<file path="src/rtl/addr_gen_fft_iter_pkg.sv">
// fft_iter_pkg: shared FSM encoding and helpers for the iterative FFT address generator
//   state_t  : IDLE / RUN / DRAIN controller states
//   addr_wl  : RAM address width for a given butterfly-counter width
//   bitrev   : reverse the low 'width' bits of x
package fft_iter_pkg;

    typedef enum logic [1:0] {
        IDLE  = 2'b00,
        RUN   = 2'b01,
        DRAIN = 2'b10
    } state_t;

    function automatic int addr_wl(input int butt_wl);
        return butt_wl + 1;
    endfunction

    function automatic logic [31:0] bitrev(input logic [31:0] x, input int width);
        logic [31:0] r;
        r = '0;
        for (int i = 0; i < width; i++) r[i] = x[width-1-i];
        return r;
    endfunction

endpackage

</file>
<file path="src/rtl/addr_gen_fft_iter_if.sv">
// addr_gen_fft_iter_if: control-in / address-out bundle between FFT control unit and address generator
//   en, start, but_strob, addr_en            : control from the FFT control unit (master drives)
//   rd_addr_a/b, wr_addr_a/b, tw_addr, layer : addresses produced by the generator (slave drives)
//   busy, done                               : transform status
interface addr_gen_fft_iter_if #(
    parameter int LayWL  = 3,
    parameter int ButtWL = 4
);
    localparam int AddrWL = ButtWL + 1;

    logic              en;
    logic              start;
    logic              but_strob;
    logic              addr_en;
    logic [AddrWL-1:0] rd_addr_a;
    logic [AddrWL-1:0] rd_addr_b;
    logic [AddrWL-1:0] wr_addr_a;
    logic [AddrWL-1:0] wr_addr_b;
    logic [ButtWL-1:0] tw_addr;
    logic [LayWL-1:0]  layer;
    logic              busy;
    logic              done;

    modport master (
        output en, start, but_strob, addr_en,
        input  rd_addr_a, rd_addr_b, wr_addr_a, wr_addr_b, tw_addr, layer, busy, done
    );

    modport slave (
        input  en, start, but_strob, addr_en,
        output rd_addr_a, rd_addr_b, wr_addr_a, wr_addr_b, tw_addr, layer, busy, done
    );

endinterface

</file>
<file path="src/rtl/addr_gen_fft_iter_pair_map.sv">
// fft_pair_map: combinational (layer, butterfly) -> in-place pair addresses and twiddle index
//   l  : layer index
//   b  : butterfly index within the layer
//   a  : upper-leg address  (g << (l+1)) | j
//   bo : lower-leg address  a + 2^l
//   tw : twiddle index      j << (LAYERS-1-l)
module fft_pair_map
    import fft_iter_pkg::*;
#(
    parameter int LAYERS = 5,
    parameter int LayWL  = 3,
    parameter int ButtWL = 4
) (
    input  logic [LayWL-1:0]            l,
    input  logic [ButtWL-1:0]           b,
    output logic [addr_wl(ButtWL)-1:0]  a,
    output logic [addr_wl(ButtWL)-1:0]  bo,
    output logic [ButtWL-1:0]           tw
);
    localparam int AddrWL = addr_wl(ButtWL);

    logic [AddrWL-1:0] bx, j, g;

    assign bx = {1'b0, b};
    assign j  = bx & ((AddrWL'(1) << l) - AddrWL'(1));
    assign g  = bx >> l;
    assign a  = ((g << l) << 1) | j;
    assign bo = a + (AddrWL'(1) << l);
    assign tw = ButtWL'(j << (LAYERS - 1 - int'(l)));

endmodule

</file>
<file path="src/rtl/addr_gen_fft_iter.sv">
// addr_gen_fft_iter: read/write/twiddle address generator for an iterative radix-2 DIT FFT
//   CLK   : clock, rising edge
//   RST_N : asynchronous active-low reset, clears every register
//   bus   : addr_gen_fft_iter_if.slave (en/start/but_strob/addr_en in; addresses, busy, done out)
//   Macro BITREV_INPUT_EN: layer-0 RAM addresses are bit-reversed so the input buffer holds natural order.
module addr_gen_fft_iter
    import fft_iter_pkg::*;
#(
    parameter int LAYERS      = 5,
    parameter int BUTTERFLYES = 16,
    parameter int LayWL       = 3,
    parameter int ButtWL      = 4
) (
    input  logic                CLK,
    input  logic                RST_N,
    addr_gen_fft_iter_if.slave  bus
);
    localparam int AddrWL = addr_wl(ButtWL);

    state_t            state, state_n;
    logic [ButtWL-1:0] b, map_b, map_tw, tw_rd, tw;
    logic [LayWL-1:0]  l, map_l, layer;
    logic [AddrWL-1:0] map_a, map_bo, nxt_a, nxt_b, rd_a, rd_b, wr_a, wr_b;
    logic              last_b, last, restart, step, finish, busy, done;

    assign last_b = b == ButtWL'(BUTTERFLYES - 1);
    assign last   = last_b && l == LayWL'(LAYERS - 1);

    // Map is evaluated for the pair that RD_* will show next
    assign map_b = (restart || last_b) ? '0 : b + 1'b1;
    assign map_l = restart ? '0 : last_b ? l + 1'b1 : l;

    fft_pair_map #(.LAYERS(LAYERS), .LayWL(LayWL), .ButtWL(ButtWL)) u_map (
        .l  (map_l),
        .b  (map_b),
        .a  (map_a),
        .bo (map_bo),
        .tw (map_tw)
    );

`ifdef BITREV_INPUT_EN
    assign nxt_a = (map_l == '0) ? AddrWL'(bitrev(32'(map_a), AddrWL)) : map_a;
    assign nxt_b = (map_l == '0) ? AddrWL'(bitrev(32'(map_bo), AddrWL)) : map_bo;
`else
    assign nxt_a = map_a;
    assign nxt_b = map_bo;
`endif

    // START overrides everything else, including a strobe in the same cycle
    always_comb begin
        state_n = state;
        restart = 1'b0;
        step    = 1'b0;
        finish  = 1'b0;
        if (bus.start) begin
            state_n = RUN;
            restart = 1'b1;
        end else if (state == RUN && bus.but_strob) begin
            step    = 1'b1;
            state_n = last ? DRAIN : RUN;
        end else if (state == DRAIN && bus.addr_en) begin
            finish  = 1'b1;
            state_n = IDLE;
        end
    end

    always_ff @(posedge CLK or negedge RST_N) begin
        if (!RST_N) state <= IDLE;
        else if (bus.en) state <= state_n;
    end

    // tw_rd carries the twiddle of the pair on RD_* so it can follow the pair onto WR_*
    always_ff @(posedge CLK or negedge RST_N) begin
        if (!RST_N) begin
            b     <= '0;
            l     <= '0;
            rd_a  <= '0;
            rd_b  <= '0;
            layer <= '0;
            tw_rd <= '0;
            wr_a  <= '0;
            wr_b  <= '0;
            tw    <= '0;
            busy  <= 1'b0;
            done  <= 1'b0;
        end else if (bus.en) begin
            done <= finish;
            busy <= restart ? 1'b1 : finish ? 1'b0 : busy;
            if (restart || (step && !last)) begin
                b     <= map_b;
                l     <= map_l;
                rd_a  <= nxt_a;
                rd_b  <= nxt_b;
                layer <= map_l;
                tw_rd <= map_tw;
            end
            if (step) begin
                wr_a <= rd_a;
                wr_b <= rd_b;
                tw   <= tw_rd;
            end
        end
    end

    assign bus.rd_addr_a = rd_a;
    assign bus.rd_addr_b = rd_b;
    assign bus.wr_addr_a = wr_a;
    assign bus.wr_addr_b = wr_b;
    assign bus.tw_addr   = tw;
    assign bus.layer     = layer;
    assign bus.busy      = busy;
    assign bus.done      = done;

endmodule

</file>
<file path="src/flat_wrapper.sv">
// flat-port wrapper written by rule: the top's interface ports become plain ports
module addr_gen_fft_iter_flat import fft_iter_pkg::*;
#(
    parameter int LAYERS      = 5,
    parameter int BUTTERFLYES = 16,
    parameter int LayWL       = 3,
    parameter int ButtWL      = 4
)
  (CLK, RST_N, bus_en, bus_start, bus_but_strob, bus_addr_en, bus_rd_addr_a, bus_rd_addr_b, bus_wr_addr_a, bus_wr_addr_b, bus_tw_addr, bus_layer, bus_busy, bus_done);
  addr_gen_fft_iter_if #(.LayWL(LayWL), .ButtWL(ButtWL)) bus_i ();
  input  logic CLK;
  input  logic RST_N;
  input wire logic [$bits(bus_i.en)-1:0] bus_en;
  input wire logic [$bits(bus_i.start)-1:0] bus_start;
  input wire logic [$bits(bus_i.but_strob)-1:0] bus_but_strob;
  input wire logic [$bits(bus_i.addr_en)-1:0] bus_addr_en;
  output wire logic [$bits(bus_i.rd_addr_a)-1:0] bus_rd_addr_a;
  output wire logic [$bits(bus_i.rd_addr_b)-1:0] bus_rd_addr_b;
  output wire logic [$bits(bus_i.wr_addr_a)-1:0] bus_wr_addr_a;
  output wire logic [$bits(bus_i.wr_addr_b)-1:0] bus_wr_addr_b;
  output wire logic [$bits(bus_i.tw_addr)-1:0] bus_tw_addr;
  output wire logic [$bits(bus_i.layer)-1:0] bus_layer;
  output wire logic [$bits(bus_i.busy)-1:0] bus_busy;
  output wire logic [$bits(bus_i.done)-1:0] bus_done;
  assign bus_i.en = bus_en;
  assign bus_i.start = bus_start;
  assign bus_i.but_strob = bus_but_strob;
  assign bus_i.addr_en = bus_addr_en;
  assign bus_rd_addr_a = bus_i.rd_addr_a;
  assign bus_rd_addr_b = bus_i.rd_addr_b;
  assign bus_wr_addr_a = bus_i.wr_addr_a;
  assign bus_wr_addr_b = bus_i.wr_addr_b;
  assign bus_tw_addr = bus_i.tw_addr;
  assign bus_layer = bus_i.layer;
  assign bus_busy = bus_i.busy;
  assign bus_done = bus_i.done;
  addr_gen_fft_iter #(.LAYERS(LAYERS), .BUTTERFLYES(BUTTERFLYES), .LayWL(LayWL), .ButtWL(ButtWL)) u_core (.CLK(CLK), .RST_N(RST_N), .bus(bus_i));
endmodule
</file>
<file path="config.mk">
export PLATFORM = asap7
export DESIGN_NAME = addr_gen_fft_iter_flat
export DESIGN_NICKNAME = d
export VERILOG_FILES = /design/src/rtl/addr_gen_fft_iter_pkg.sv /design/src/rtl/addr_gen_fft_iter_if.sv /design/src/rtl/addr_gen_fft_iter_pair_map.sv /design/src/rtl/addr_gen_fft_iter.sv /design/src/flat_wrapper.sv
export SDC_FILE = /design/constraint.sdc
export NUM_CORES = 1
export LEC_CHECK = 0
export BUFFER_PORTS_ARGS = -buffer_cell BUFx3_ASAP7_75t_R
export CORE_MARGIN = 1
export CORE_UTILIZATION = 60
export CORNER = TC
export CTS_BUF_LIST = BUFx4_ASAP7_75t_R
export DETAILED_ROUTE_END_ITERATION = 8
export PLACE_DENSITY = 0.84
export SLEW_MARGIN = 10
export SYNTH_ARGS = -nofsm -noshare
export SYNTH_HDL_FRONTEND = slang
export SYNTH_HIERARCHICAL = 1
export SYNTH_MINIMUM_KEEP_SIZE = 0
export SYNTH_SLANG_ARGS = --single-unit
</file>
<file path="constraint.sdc">
# times in ps, capacitances in fF
create_clock -name CLK -period 900 [get_ports CLK]
set_input_delay 45 -clock CLK [delete_from_list [all_inputs] [get_ports CLK]]
set_output_delay 45 -clock CLK [all_outputs]
set_load 2 [all_outputs]
</file>
==> out/qor.yml, run 1 <==
outcome:
  status: "completed"
setup_path:
  crit_path_max_fanout: 11
  r2r-end: "u_core/tw_rd[2]"
  rr_startpoint: "u_core/b[0]"
  worstPathRequired_ps: 939
  r2r_slack_ps: 486
  startpoint_type: "register"
  crit_type: "register to register"
  worst-endpoint-arrival_ps: 453
  worstSetupEndpointType: "register"
  r2r_cells: 9
yosys:
  synth_comb_area_leader: "simple AND/OR/NAND/NOR gates"
  synthCells: 239
  ys_seq_area_share_pct: 46.4
  synth_compound_area_share_pct: 19.5
  synth_common_cells: "INVx1 (47), DFFASRHQNx1 (39), AND3x1 (24)"
  synthXorXnorAreaFrac_pct: 1.51
  synth-simple-area-share_pct: 20.5
  synth_area_leaders: "DFFASRHQNx1 (46%), AND3x1 (6.6%), INVx1 (6.5%)"
  synth-adder-area-share_pct: 0
  ys_ff_latch: 39
  avgSynthCellArea_um2: 0.133
  synth_top_area_share_pct: 46.4
  ys_warn_count: 34
  ys_types: 30
  synth-async-reset-ratio_pct: 100
  synth.most_common_cell: "INVx1"
  ys.flop_type: "DFFASRHQNx1"
  syn_area_um2: 31.9
  synth_top_area_cell: "DFFASRHQNx1"
route:
  drt-m2-wl_um: 179
  wl_m3_um: 272
  route.m4.wl_um: 52
  drt-total-wl_um: 523
  dr.pass1.iters: 4
  drtAntennaViolNets: 0
  vias: 2186
  drcViolationCount: 0
  wl_per_cell_um: 1.47
  via_per_inst: 6.14
  drtIter0Drc: 80
power_and_ir_drop:
  pwr-share-seq_pct: 42.0
  pwr-share-comb_pct: 37.1
  switchingPower_uw: 48.1
  ir_drop_uv: 788
  p_int_uw: 94.9
  p_leak_uw: 0.0278
  power_switching_share_pct: 33.6
  power_frac_clock_pct: 20.9
  power_density_nw_per_um2: 3850
clocking:
  clkTransAtPathRegs_ps: 23
  cts_setup_buffers: 0
  clk_latency_ps: 56
  clock-sinks: 39
  numCtsBuffers: 5
  cts_root_buf: "BUFx4"
  h-tree-depth: 2
  cts.path.max_buffers: 2
  cts_tree: "done"
timing:
  rsz0062_at_grt: "no"
  maxSlewViolCount: 0
  fin_tns_setup_ps: 0
  setup_viol: 0
  period_needed_ps: 414
  fin_skew_ps: 3.27
  slew_headroom_pct: 17.5
  worstMarginPinSlew_ps: 264
  hold_violations: 0
  finalCritPeriodShare_pct: 46.0
  fmax_ghz: 2.41
  worst_hold_slack_ps: 7.94
die:
  die_w_um: 9.29
  initial_core_util_pct: 62.7
  rows: 26
  die-area_um2: 86.2
  boundaryPins: 35
  die_h_um: 9.29
  core_um2: 50.8
placement:
  gp_congestion: 0.505
  dp.cells: 347
  hpwlAfterDp_um: 379
  port_buffers: 34
global_routing:
  grt_pass1_vias: 2027
  grt_pass1_wl_um: 879
  grt_overflow: 0
  track_usage_pct: 7.75
  grt_max_degree: 40
worst_hold_path:
  hold_start: "bus_en"
  min_path_cells: 3
  min_to: "u_core/bus.busy"
  hp-class: "input pin to register"
final_layout:
  drive_above_1_share_pct: 29.6
  areaGrowthSynthToFinish_pct: 16.6
  fin_nets: 309
  antennaDiodeCount: 0
  fin_util_pct: 73.1
  instances_no_fill: 356
  fillerInstances: 295
job:
  maxCapViolations: 0
==> area by class of cell <==
class | count | area (um^2) | share of cell area (%)
Sequential cell | 39 | 14.8 | 39.8
Multi-Input combinational cell | 135 | 13.2 | 35.6
Timing Repair Buffer | 35 | 3.05 | 8.21
Inverter | 48 | 2.11 | 5.69
Tie cell | 39 | 1.71 | 4.59
Tap cell | 52 | 1.52 | 4.08
Clock buffer | 6 | 0.612 | 1.65
Clock inverter | 2 | 0.146 | 0.393
==> worst max-delay path, cell delays in order (launching register included) <==
cell and delay [ps]:
DFFASRHQNx1 82, OR4x1 66, NOR3x1 32, XNOR2x2 41
AND2x2 30, INVx1 42, AND2x2 34, AO221x1 28
AND3x1 23, AO21x1 17
==> registers in the layout (all words and copies together) (netlist names) <==
register,cells
u_core/state,2
u_core/tw_rd,4
u_core/bus.wr_addr_b,5
u_core/bus.done,1
u_core/bus.tw_addr,4
u_core/b,4
u_core/bus.rd_addr_a,5
u_core/bus.busy,1
u_core/bus.wr_addr_a,5
u_core/bus.layer,3
u_core/bus.rd_addr_b,5
==> metal layers <==
metal	GRT usage, %	up-vias	part of all wire [%]
M3	16.4	128	52
M4	2.79	25	9.9
M5	2.56	0	3.4
M1	-	860	-
M6	0	0	0
M7	0	-	0
M2	16.1	1173	34
==> what timing repair did <==
item,CTS,global route
gates resized for setup,0,0
hold buffers,0,1
hold endpoints to repair,0,4
==> placed cells by master (no fill, tap or decap), drive strengths merged <==
master,count
DFFASRHQN,39
AO32,2
AO22,1
XNOR2,2
AND2,11
AND3,24
OAI22,1
OA21,18
XOR2,1
OR2,3
AO21,30
AND4,7
OAI21,6
NAND2,16
AOI21,1
NOR2,3
AO221,2
INV,50
BUF,41
OR4,2
OR5,1
NOR3,1
TIEHI,39
OR3,3
==> power by group through the flow <==
| stage | sequential [uW] | clock (uW) | combinational (uW) |
|---|---|---|---|
| floorplan | 60.7 | 0 | 37.1 |
| global placement | 60.9 | 0 | 52.7 |
| detailed placement | 61.4 | 0 | 53.1 |
| CTS | 60.1 | 30.2 | 53.4 |
| global route | 60.8 | 31.7 | 55.6 |
| finish | 60.0 | 29.9 | 53.1 |
==> how the worst max path moves through the flow <==
stage,from,endpoint,slack [ps]
finish,u_core/b[0],u_core/tw_rd[2],486
detailed placement,u_core/b[0],u_core/tw_rd[2],489
CTS,u_core/b[0],u_core/tw_rd[2],488
floorplan,u_core/b[0],u_core/tw_rd[3],514
global placement,u_core/b[0],u_core/tw_rd[2],501
global route,u_core/b[0],u_core/tw_rd[2],472
==> through the flow <==
stage / worst slack, ps / instance area, um^2 / total power (uW)
4_1_cts: 488 / 37.1 / 144
5_1_grt: 472 / 37.1 / 148
6_report: 486 / 37.1 / 143
3_5_place_dp: 489 / 36.3 / 115
3_3_place_gp: 501 / 36.3 / 114
2_1_floorplan: 514 / 33.5 / 97.8
==> cells by family (layout without fill, tap and decap cells) <==
kind of cell / Yosys count / after routing
flops: 39 / 39
buf+inv: 64 / 91
compound gates: 61 / 61
simple gates: 71 / 71
other cells: 1 / 39
xor+xnor: 3 / 3
(Power assumes the default switching activity.)
==> run 2: changes to the inputs <==
Settings changed: ABC_AREA from default to 1, CORE_UTILIZATION 60 to 54, PLACE_DENSITY 0.84 to 0.79.
Clock period 900 ps to 370 ps, I/O delays scaled along.
==> run 2 against run 1 <==
Clock skew is 0.44 ps higher. Sequential power increased by 130%. Synthesized area is 15% higher. Global-route usage down 0.64 points. Combinational power rose to 2.7 times the previous value. Fmax grew 17%. Synthesized cell count rose by 14%. Sequential share of layout area down 5.9 points. Clock-buffer cell count shrank 1. First-iteration DRC count is 20% lower. Non-clock buffer count is 14 higher. Flip-flop and latch count did not move.
==> out/qor.yml, run 2 <==
outcome:
  status: "completed"
global_routing:
  grt_max_degree: 40  # unchanged
  grt_pass1_wl_um: 954  # +8.5%
  grt_pass1_vias: 2263  # +12%
  track_usage_pct: 7.11  # -0.64 points
  grt_overflow: 0  # unchanged
setup_path:
  startpoint_type: "register"
  crit_path_max_fanout: 8  # -3
  crit_type: "register to register"
  worstPathRequired_ps: 408  # -531 ps
  r2r_slack_ps: 15  # -471 ps
  worstSetupEndpointType: "register"
  worst-endpoint-arrival_ps: 393  # -60 ps
  r2r_cells: 15  # +6
  rr_startpoint: "u_core/b[3]"
  r2r-end: "u_core/bus.rd_addr_b[3]"
power_and_ir_drop:
  switchingPower_uw: 135  # +180%
  report.power.total_uw: 352  # +150%
  pwr-share-seq_pct: 39.7  # -2.3 points
  power_switching_share_pct: 38.4  # +4.8 points
  p_int_uw: 217  # +130%
  p_leak_uw: 0.0332  # +20%
  pwr-share-comb_pct: 40.9  # +3.8 points
  ir_drop_uv: 1880  # +140%
  power_frac_clock_pct: 19.4  # -1.5 points
  power_density_nw_per_um2: 8070  # +110%
worst_hold_path:
  min_path_cells: 4  # +1
  hp-class: "input pin to register"
  min_to: "u_core/bus.done"
  hold_start: "bus_start"
route:
  wl_per_cell_um: 1.28  # -13%
  drcViolationCount: 0  # unchanged
  wl_m3_um: 267  # -1.8%
  vias: 2276  # +4.1%
  route.m4.wl_um: 45  # -13%
  drtIter0Drc: 64  # -20%
  drt-total-wl_um: 534  # +2.1%
  via_per_inst: 5.44  # -11%
  drt-m2-wl_um: 201  # +12%
  dr.pass1.iters: 2  # -2
  drtAntennaViolNets: 0  # unchanged
yosys:
  synth-async-reset-ratio_pct: 100  # unchanged
  ys_types: 29  # -3.3%
  synth_area_leaders: "DFFASRHQNx1 (41%), OAI21x1 (10%), NAND2x1 (9.8%)"
  synth.most_common_cell: "INVx1"
  synth_top_area_share_pct: 40.5  # -5.9 points
  synth_top_area_cell: "DFFASRHQNx1"
  ys_ff_latch: 39  # unchanged
  synthCells: 273  # +14%
  ys_warn_count: 34  # unchanged
  ys_seq_area_share_pct: 40.5  # -5.9 points
  ys.flop_type: "DFFASRHQNx1"
  avgSynthCellArea_um2: 0.134  # +0.25%
  syn_area_um2: 36.5  # +15%
  synth_common_cells: "INVx1 (63), NAND2x1 (41), DFFASRHQNx1 (39)"
clocking:
  numCtsBuffers: 5  # unchanged
  clock-sinks: 39  # unchanged
  cts_root_buf: "BUFx4"
  h-tree-depth: 2  # unchanged
  cts_tree: "done"
  clkTransAtPathRegs_ps: 24  # about the same
  clk_latency_ps: 56  # about the same
  cts.path.max_buffers: 2  # unchanged
placement:
  hpwlAfterDp_um: 424  # +12%
  placed_area_um2: 42.2  # +16%
  dp.cells: 402  # +16%
  gp_congestion: 0.490  # -3.0%
  dp_slack_ps: 6.07  # -483 ps
  port_buffers: 34  # unchanged
timing:
  fmax_ghz: 2.81  # +17%
  fin_tns_setup_ps: 0  # unchanged
  maxSlewViolCount: 0  # unchanged
  slew_headroom_pct: 47.9  # +30 points
  rsz0062_at_grt: "no"
  setup_ws_ps: 14.6  # -471 ps
  setup_viol: 0  # unchanged
  hold_violations: 0  # unchanged
  finalCritPeriodShare_pct: 96.1  # +50 points
  worstMarginPinSlew_ps: 167  # -97.5 ps
  fin_skew_ps: 3.71  # +0.438 ps
  period_needed_ps: 355  # -58.7 ps
die:
  die_w_um: 10.2  # +10%
  boundaryPins: 35  # unchanged
  die_h_um: 10.2  # +10%
  die-area_um2: 104  # +21%
  initial_core_util_pct: 55.2  # -7.5 points
  core_um2: 66.0  # +30%
  rows: 30  # +15%
final_layout:
  final_common_cell: "INVx1"
  final_cell_mix: "INVx1 (62), BUFx3 (39), NAND2x1 (39), DFFASRHQNx1 (39), TIEHIx1 (39)"
  drive_above_1_share_pct: 28.8  # -0.83 points
  final_area_um2: 43.6  # +17%
  antennaDiodeCount: 0  # unchanged
  instances_no_fill: 418  # +17%
  fin_nets: 363  # +17%
  fillerInstances: 368  # +25%
  areaGrowthSynthToFinish_pct: 19.5
job:
  maxCapViolations: 0  # unchanged
run 2: logic make-up after synthesis:
logic type,synth area share (%)
AND/OR/NAND/NOR,26.6
buffers and inverters,13.0
AO/OA/AOI/OAI,19.3
flip-flops,40.5
XOR/XNOR,0.440
other,0.120
run 2: how the worst max path moves through the flow:
| stage | endpoint | depth (start not counted) | slack (ps) | start |
|---|---|---|---|---|
| after floorplan | u_core/bus.rd_addr_b[3] | 15 | 18 | u_core/b[0] |
| after global placement | u_core/bus.rd_addr_b[3] | 15 | 15 | u_core/b[0] |
| after detailed placement | u_core/bus.rd_addr_b[3] | 15 | 6 | u_core/b[3] |
| after CTS | u_core/bus.rd_addr_b[3] | 15 | 9 | u_core/b[3] |
| after global routing | u_core/bus.rd_addr_b[3] | 15 | 2 | u_core/b[3] |
| final | u_core/bus.rd_addr_b[3] | 15 | 15 | u_core/b[3] |
run 2: layout make-up:
| type | count | area, um^2 | area share [%] |
|---|---|---|---|
| multi-input combinational | 154 | 17.0 | 39.0 |
| timing repair buffer | 49 | 4.36 | 10.0 |
| clock inverter | 3 | 0.190 | 0.435 |
| sequential | 39 | 14.8 | 33.9 |
| tap | 60 | 1.75 | 4.01 |
| inverter | 69 | 3.27 | 7.49 |
| clock buffer | 5 | 0.510 | 1.17 |
| tie | 39 | 1.71 | 3.91 |
run 2: timing repair:
action | in CTS | in global routing
hold buffers | 7 | 0
endpoints found under the setup margin | 0 | 4
setup buffers | 0 | 1
hold endpoints to repair | 41 | 0
resized for setup | 0 | 3
run 2: power groups by stage:
stage / sequential (uW) / combinational, uW / clock, uW
2_1_floorplan: 141 / 107 / 0
3_3_place_gp: 142 / 142 / 0
3_5_place_dp: 143 / 143 / 0
4_1_cts: 140 / 144 / 69.7
5_1_grt: 141 / 153 / 72.8
6_report: 140 / 144 / 68.3
run 2: metrics by stage:
step	util [%]	hold WS, ps
2_1_floorplan	-	-2.66
3_3_place_gp	63.8	32.1
3_5_place_dp	63.8	32.1
4_1_cts	65.7	13.7
5_1_grt	66.0	14.4
6_report	66.0	13.8
run 2: per-layer routing:
| layer | global-route usage (%) | up-vias | part of all wire, % |
|---|---|---|---|
| M1 | - | 951 | - |
| M7 | 0 | - | 0 |
| M4 | 2.28 | 25 | 8.4 |
| M5 | 2.25 | 0 | 3.7 |
| M6 | 0 | 0 | 0 |
| M2 | 15.3 | 1210 | 38 |
| M3 | 14.9 | 90 | 50 |
run 2: worst max-delay path: stages, from the launching register on:
cell         delay [ps]
DFFASRHQNx1          70
NOR2x1               26
NAND2x2              27
INVx3                16
NAND2x2              15
NAND2x1              12
NAND2x1              16
INVx1                13
BUFx6f               24
NOR2x2               20
NAND2x2              16
OAI21x1              19
NOR2x2               21
NAND3x2              14
INVx1                12
OAI21x1              12
==> run 3: changes to the inputs <==
Settings changed: GPL_TIMING_DRIVEN from default to 0.
==> run 3 against run 2 <==
Sequential share of layout area fell by 0.86 points. Largest power group unchanged. Via count grew 4.1%. Fmax is essentially flat. Sequential power is essentially flat. Non-clock buffer count grew 7.
==> out/qor.yml, run 3 (same netlist as run 2, synthesis figures left out) <==
die:
  boundaryPins: 35  # unchanged
  core_um2: 66.0  # unchanged
  die_h_um: 10.2  # unchanged
  initial_core_util_pct: 55.2  # unchanged
  die-area_um2: 104  # unchanged
  die_w_um: 10.2  # unchanged
  rows: 30  # unchanged
final_layout:
  areaGrowthSynthToFinish_pct: 22.6
  antennaDiodeCount: 0  # unchanged
  final_area_um2: 44.7  # +2.6%
  regArea_um2: 14.8  # unchanged
  drive_above_1_share_pct: 30.1  # +1.4 points
  final_cell_mix: "INVx1 (62), BUFx3 (40), NAND2x1 (39), DFFASRHQNx1 (39), TIEHIx1 (39)"
  fin_nets: 370  # +1.9%
  final_common_cell: "INVx1"
  multi_input_area_um2: 17.0  # unchanged
  fillerInstances: 354  # -3.8%
setup_path:
  crit_path_start: "u_core/b[3]"
  crit_end: "u_core/bus.rd_addr_b[3]"
  startpoint_type: "register"
  crit_type: "register to register"
  worst-endpoint-arrival_ps: 394  # about the same
  crit_path_max_fanout: 8  # unchanged
  worstSetupEndpointType: "register"
  r2r_cells: 15  # unchanged
  r2r_slack_ps: 15  # about the same
  rr_startpoint: "u_core/b[3]"
  worstPathRequired_ps: 408  # about the same
  r2r-end: "u_core/bus.rd_addr_b[3]"
placement:
  gp_congestion: 0.500  # +2.0%
  port_buffers: 33  # -2.9%
  hpwlAfterDp_um: 457  # +7.7%
  placed_area_um2: 42.8  # +1.5%
power_and_ir_drop:
  ir_drop_uv: 2130  # +13%
  p_leak_uw: 0.0353  # +6.3%
  power_density_nw_per_um2: 8100  # +0.36%
clocking:
  clock-sinks: 39  # unchanged
  cts.path.max_buffers: 2  # unchanged
  clk_latency_ps: 56  # about the same
  clkTransAtPathRegs_ps: 23  # about the same
  h-tree-depth: 2  # unchanged
  cts_root_buf: "BUFx4"
  cts_tree: "done"
  numCtsBuffers: 5  # unchanged
global_routing:
  grt_max_degree: 40  # unchanged
  grt_overflow: 0  # unchanged
  grt_pass1_vias: 2279  # +0.71%
  track_usage_pct: 7.61  # +0.50 points
  grt_pass1_wl_um: 1010  # +5.6%
timing:
  fin_skew_ps: 3.12  # -0.590 ps
  hold_violations: 0  # unchanged
  period_needed_ps: 355  # -0.199 ps
  rsz0062_at_grt: "no"
  finalCritPeriodShare_pct: 96.0  # about the same
  maxSlewViolCount: 0  # unchanged
  worstMarginPinSlew_ps: 170  # +3.71 ps
  fmax_ghz: 2.82  # about the same
  slew_headroom_pct: 46.8  # -1.2 points
  worst_hold_slack_ps: 6.31  # -7.49 ps
  setup_viol: 0  # unchanged
worst_hold_path:
  hold_start: "bus_start"
  hp-class: "input pin to register"
  min_path_cells: 3  # -1
route:
  drtIter0Drc: 63  # -1.6%
  wl_per_cell_um: 1.38  # +7.7%
  drtAntennaViolNets: 0  # unchanged
  dr.pass1.iters: 4  # +2
  drcViolationCount: 0  # unchanged
  vias: 2370  # +4.1%
  via_per_inst: 5.58  # +2.4%
  drt-total-wl_um: 585  # +9.6%
outcome:
  status: "completed"
job:
  maxCapViolations: 0  # unchanged
run 3: how the worst min path moves through the flow:
stage                                 end  slack (ps)
final                     u_core/bus.busy           6
after global placement    u_core/bus.done          32
after CTS                 u_core/bus.busy           5
after detailed placement  u_core/bus.done          32
after global routing      u_core/bus.busy           6
after floorplan               u_core/b[0]          -3
run 3: area by class of cell:
cell class / instances / area share (%)
Multi-Input combinational cell: 154 / 38.1
Clock buffer: 6 / 1.37
Sequential cell: 39 / 33.1
Buffer: 10 / 3.36
Tap cell: 60 / 3.91
Inverter: 69 / 7.30
Tie cell: 39 / 3.81
Timing Repair Buffer: 46 / 8.80
Clock inverter: 2 / 0.326
run 3: stage by stage:
step	worst slack [ps]	cells	utilization, %	total power [uW]	TNS (ps)
CTS	0.219	419	66.7	363	0
detailed placement	-2.37	404	64.8	290	-3.92
floorplan	18.5	311	-	248	0
finish	14.8	425	67.7	362	0
global placement	2.51	404	64.8	287	0
global route	0.134	425	67.7	377	0
run 3: per-layer routing:
| metal | routed length (um) | track usage, % | vias to the layer above | part of all wire, % |
|---|---|---|---|---|
| M7 | 0 | 0 | - | 0 |
| M2 | 210 | 16.8 | 1265 | 36 |
| M1 | - | - | 965 | - |
| M5 | 23 | 2.75 | 0 | 3.9 |
| M4 | 51 | 2.12 | 24 | 8.7 |
| M6 | 0 | 0 | 0 | 0 |
| M3 | 299 | 15.5 | 116 | 51 |
run 3: critical path, stage by stage, from the launching register on:
cell and delay [ps]:
DFFASRHQNx1 71, NOR2x1 27, NAND2x2 27, INVx3 13
NAND2x2 14, NAND2x1 12, NAND2x1 19, INVx2 13
BUFx12f 21, NOR2x2 21, NAND2x2 15, OAI21x1 20
NOR2x2 21, NAND3x2 15, INVx1 12, OAI21x1 12
run 3: timing repair:
| item | CTS | global route |
|---|---|---|
| hold endpoints to repair | 47 | 0 |
| endpoints found under the setup margin | 1 | 4 |
| gates resized for setup | 0 | 3 |
| hold buffers | 6 | 0 |
| setup buffers | 1 | 6 |
| pin swaps | 0 | 7 |
run 3: report_power, final:
part / internal [uW] / total, uW / switching (uW)
Sequential: 125 / 139 / 14.3
Combinational: 68.8 / 150 / 81.4
Clock: 31.4 / 72.5 / 41.1
Total: 225 / 362 / 137
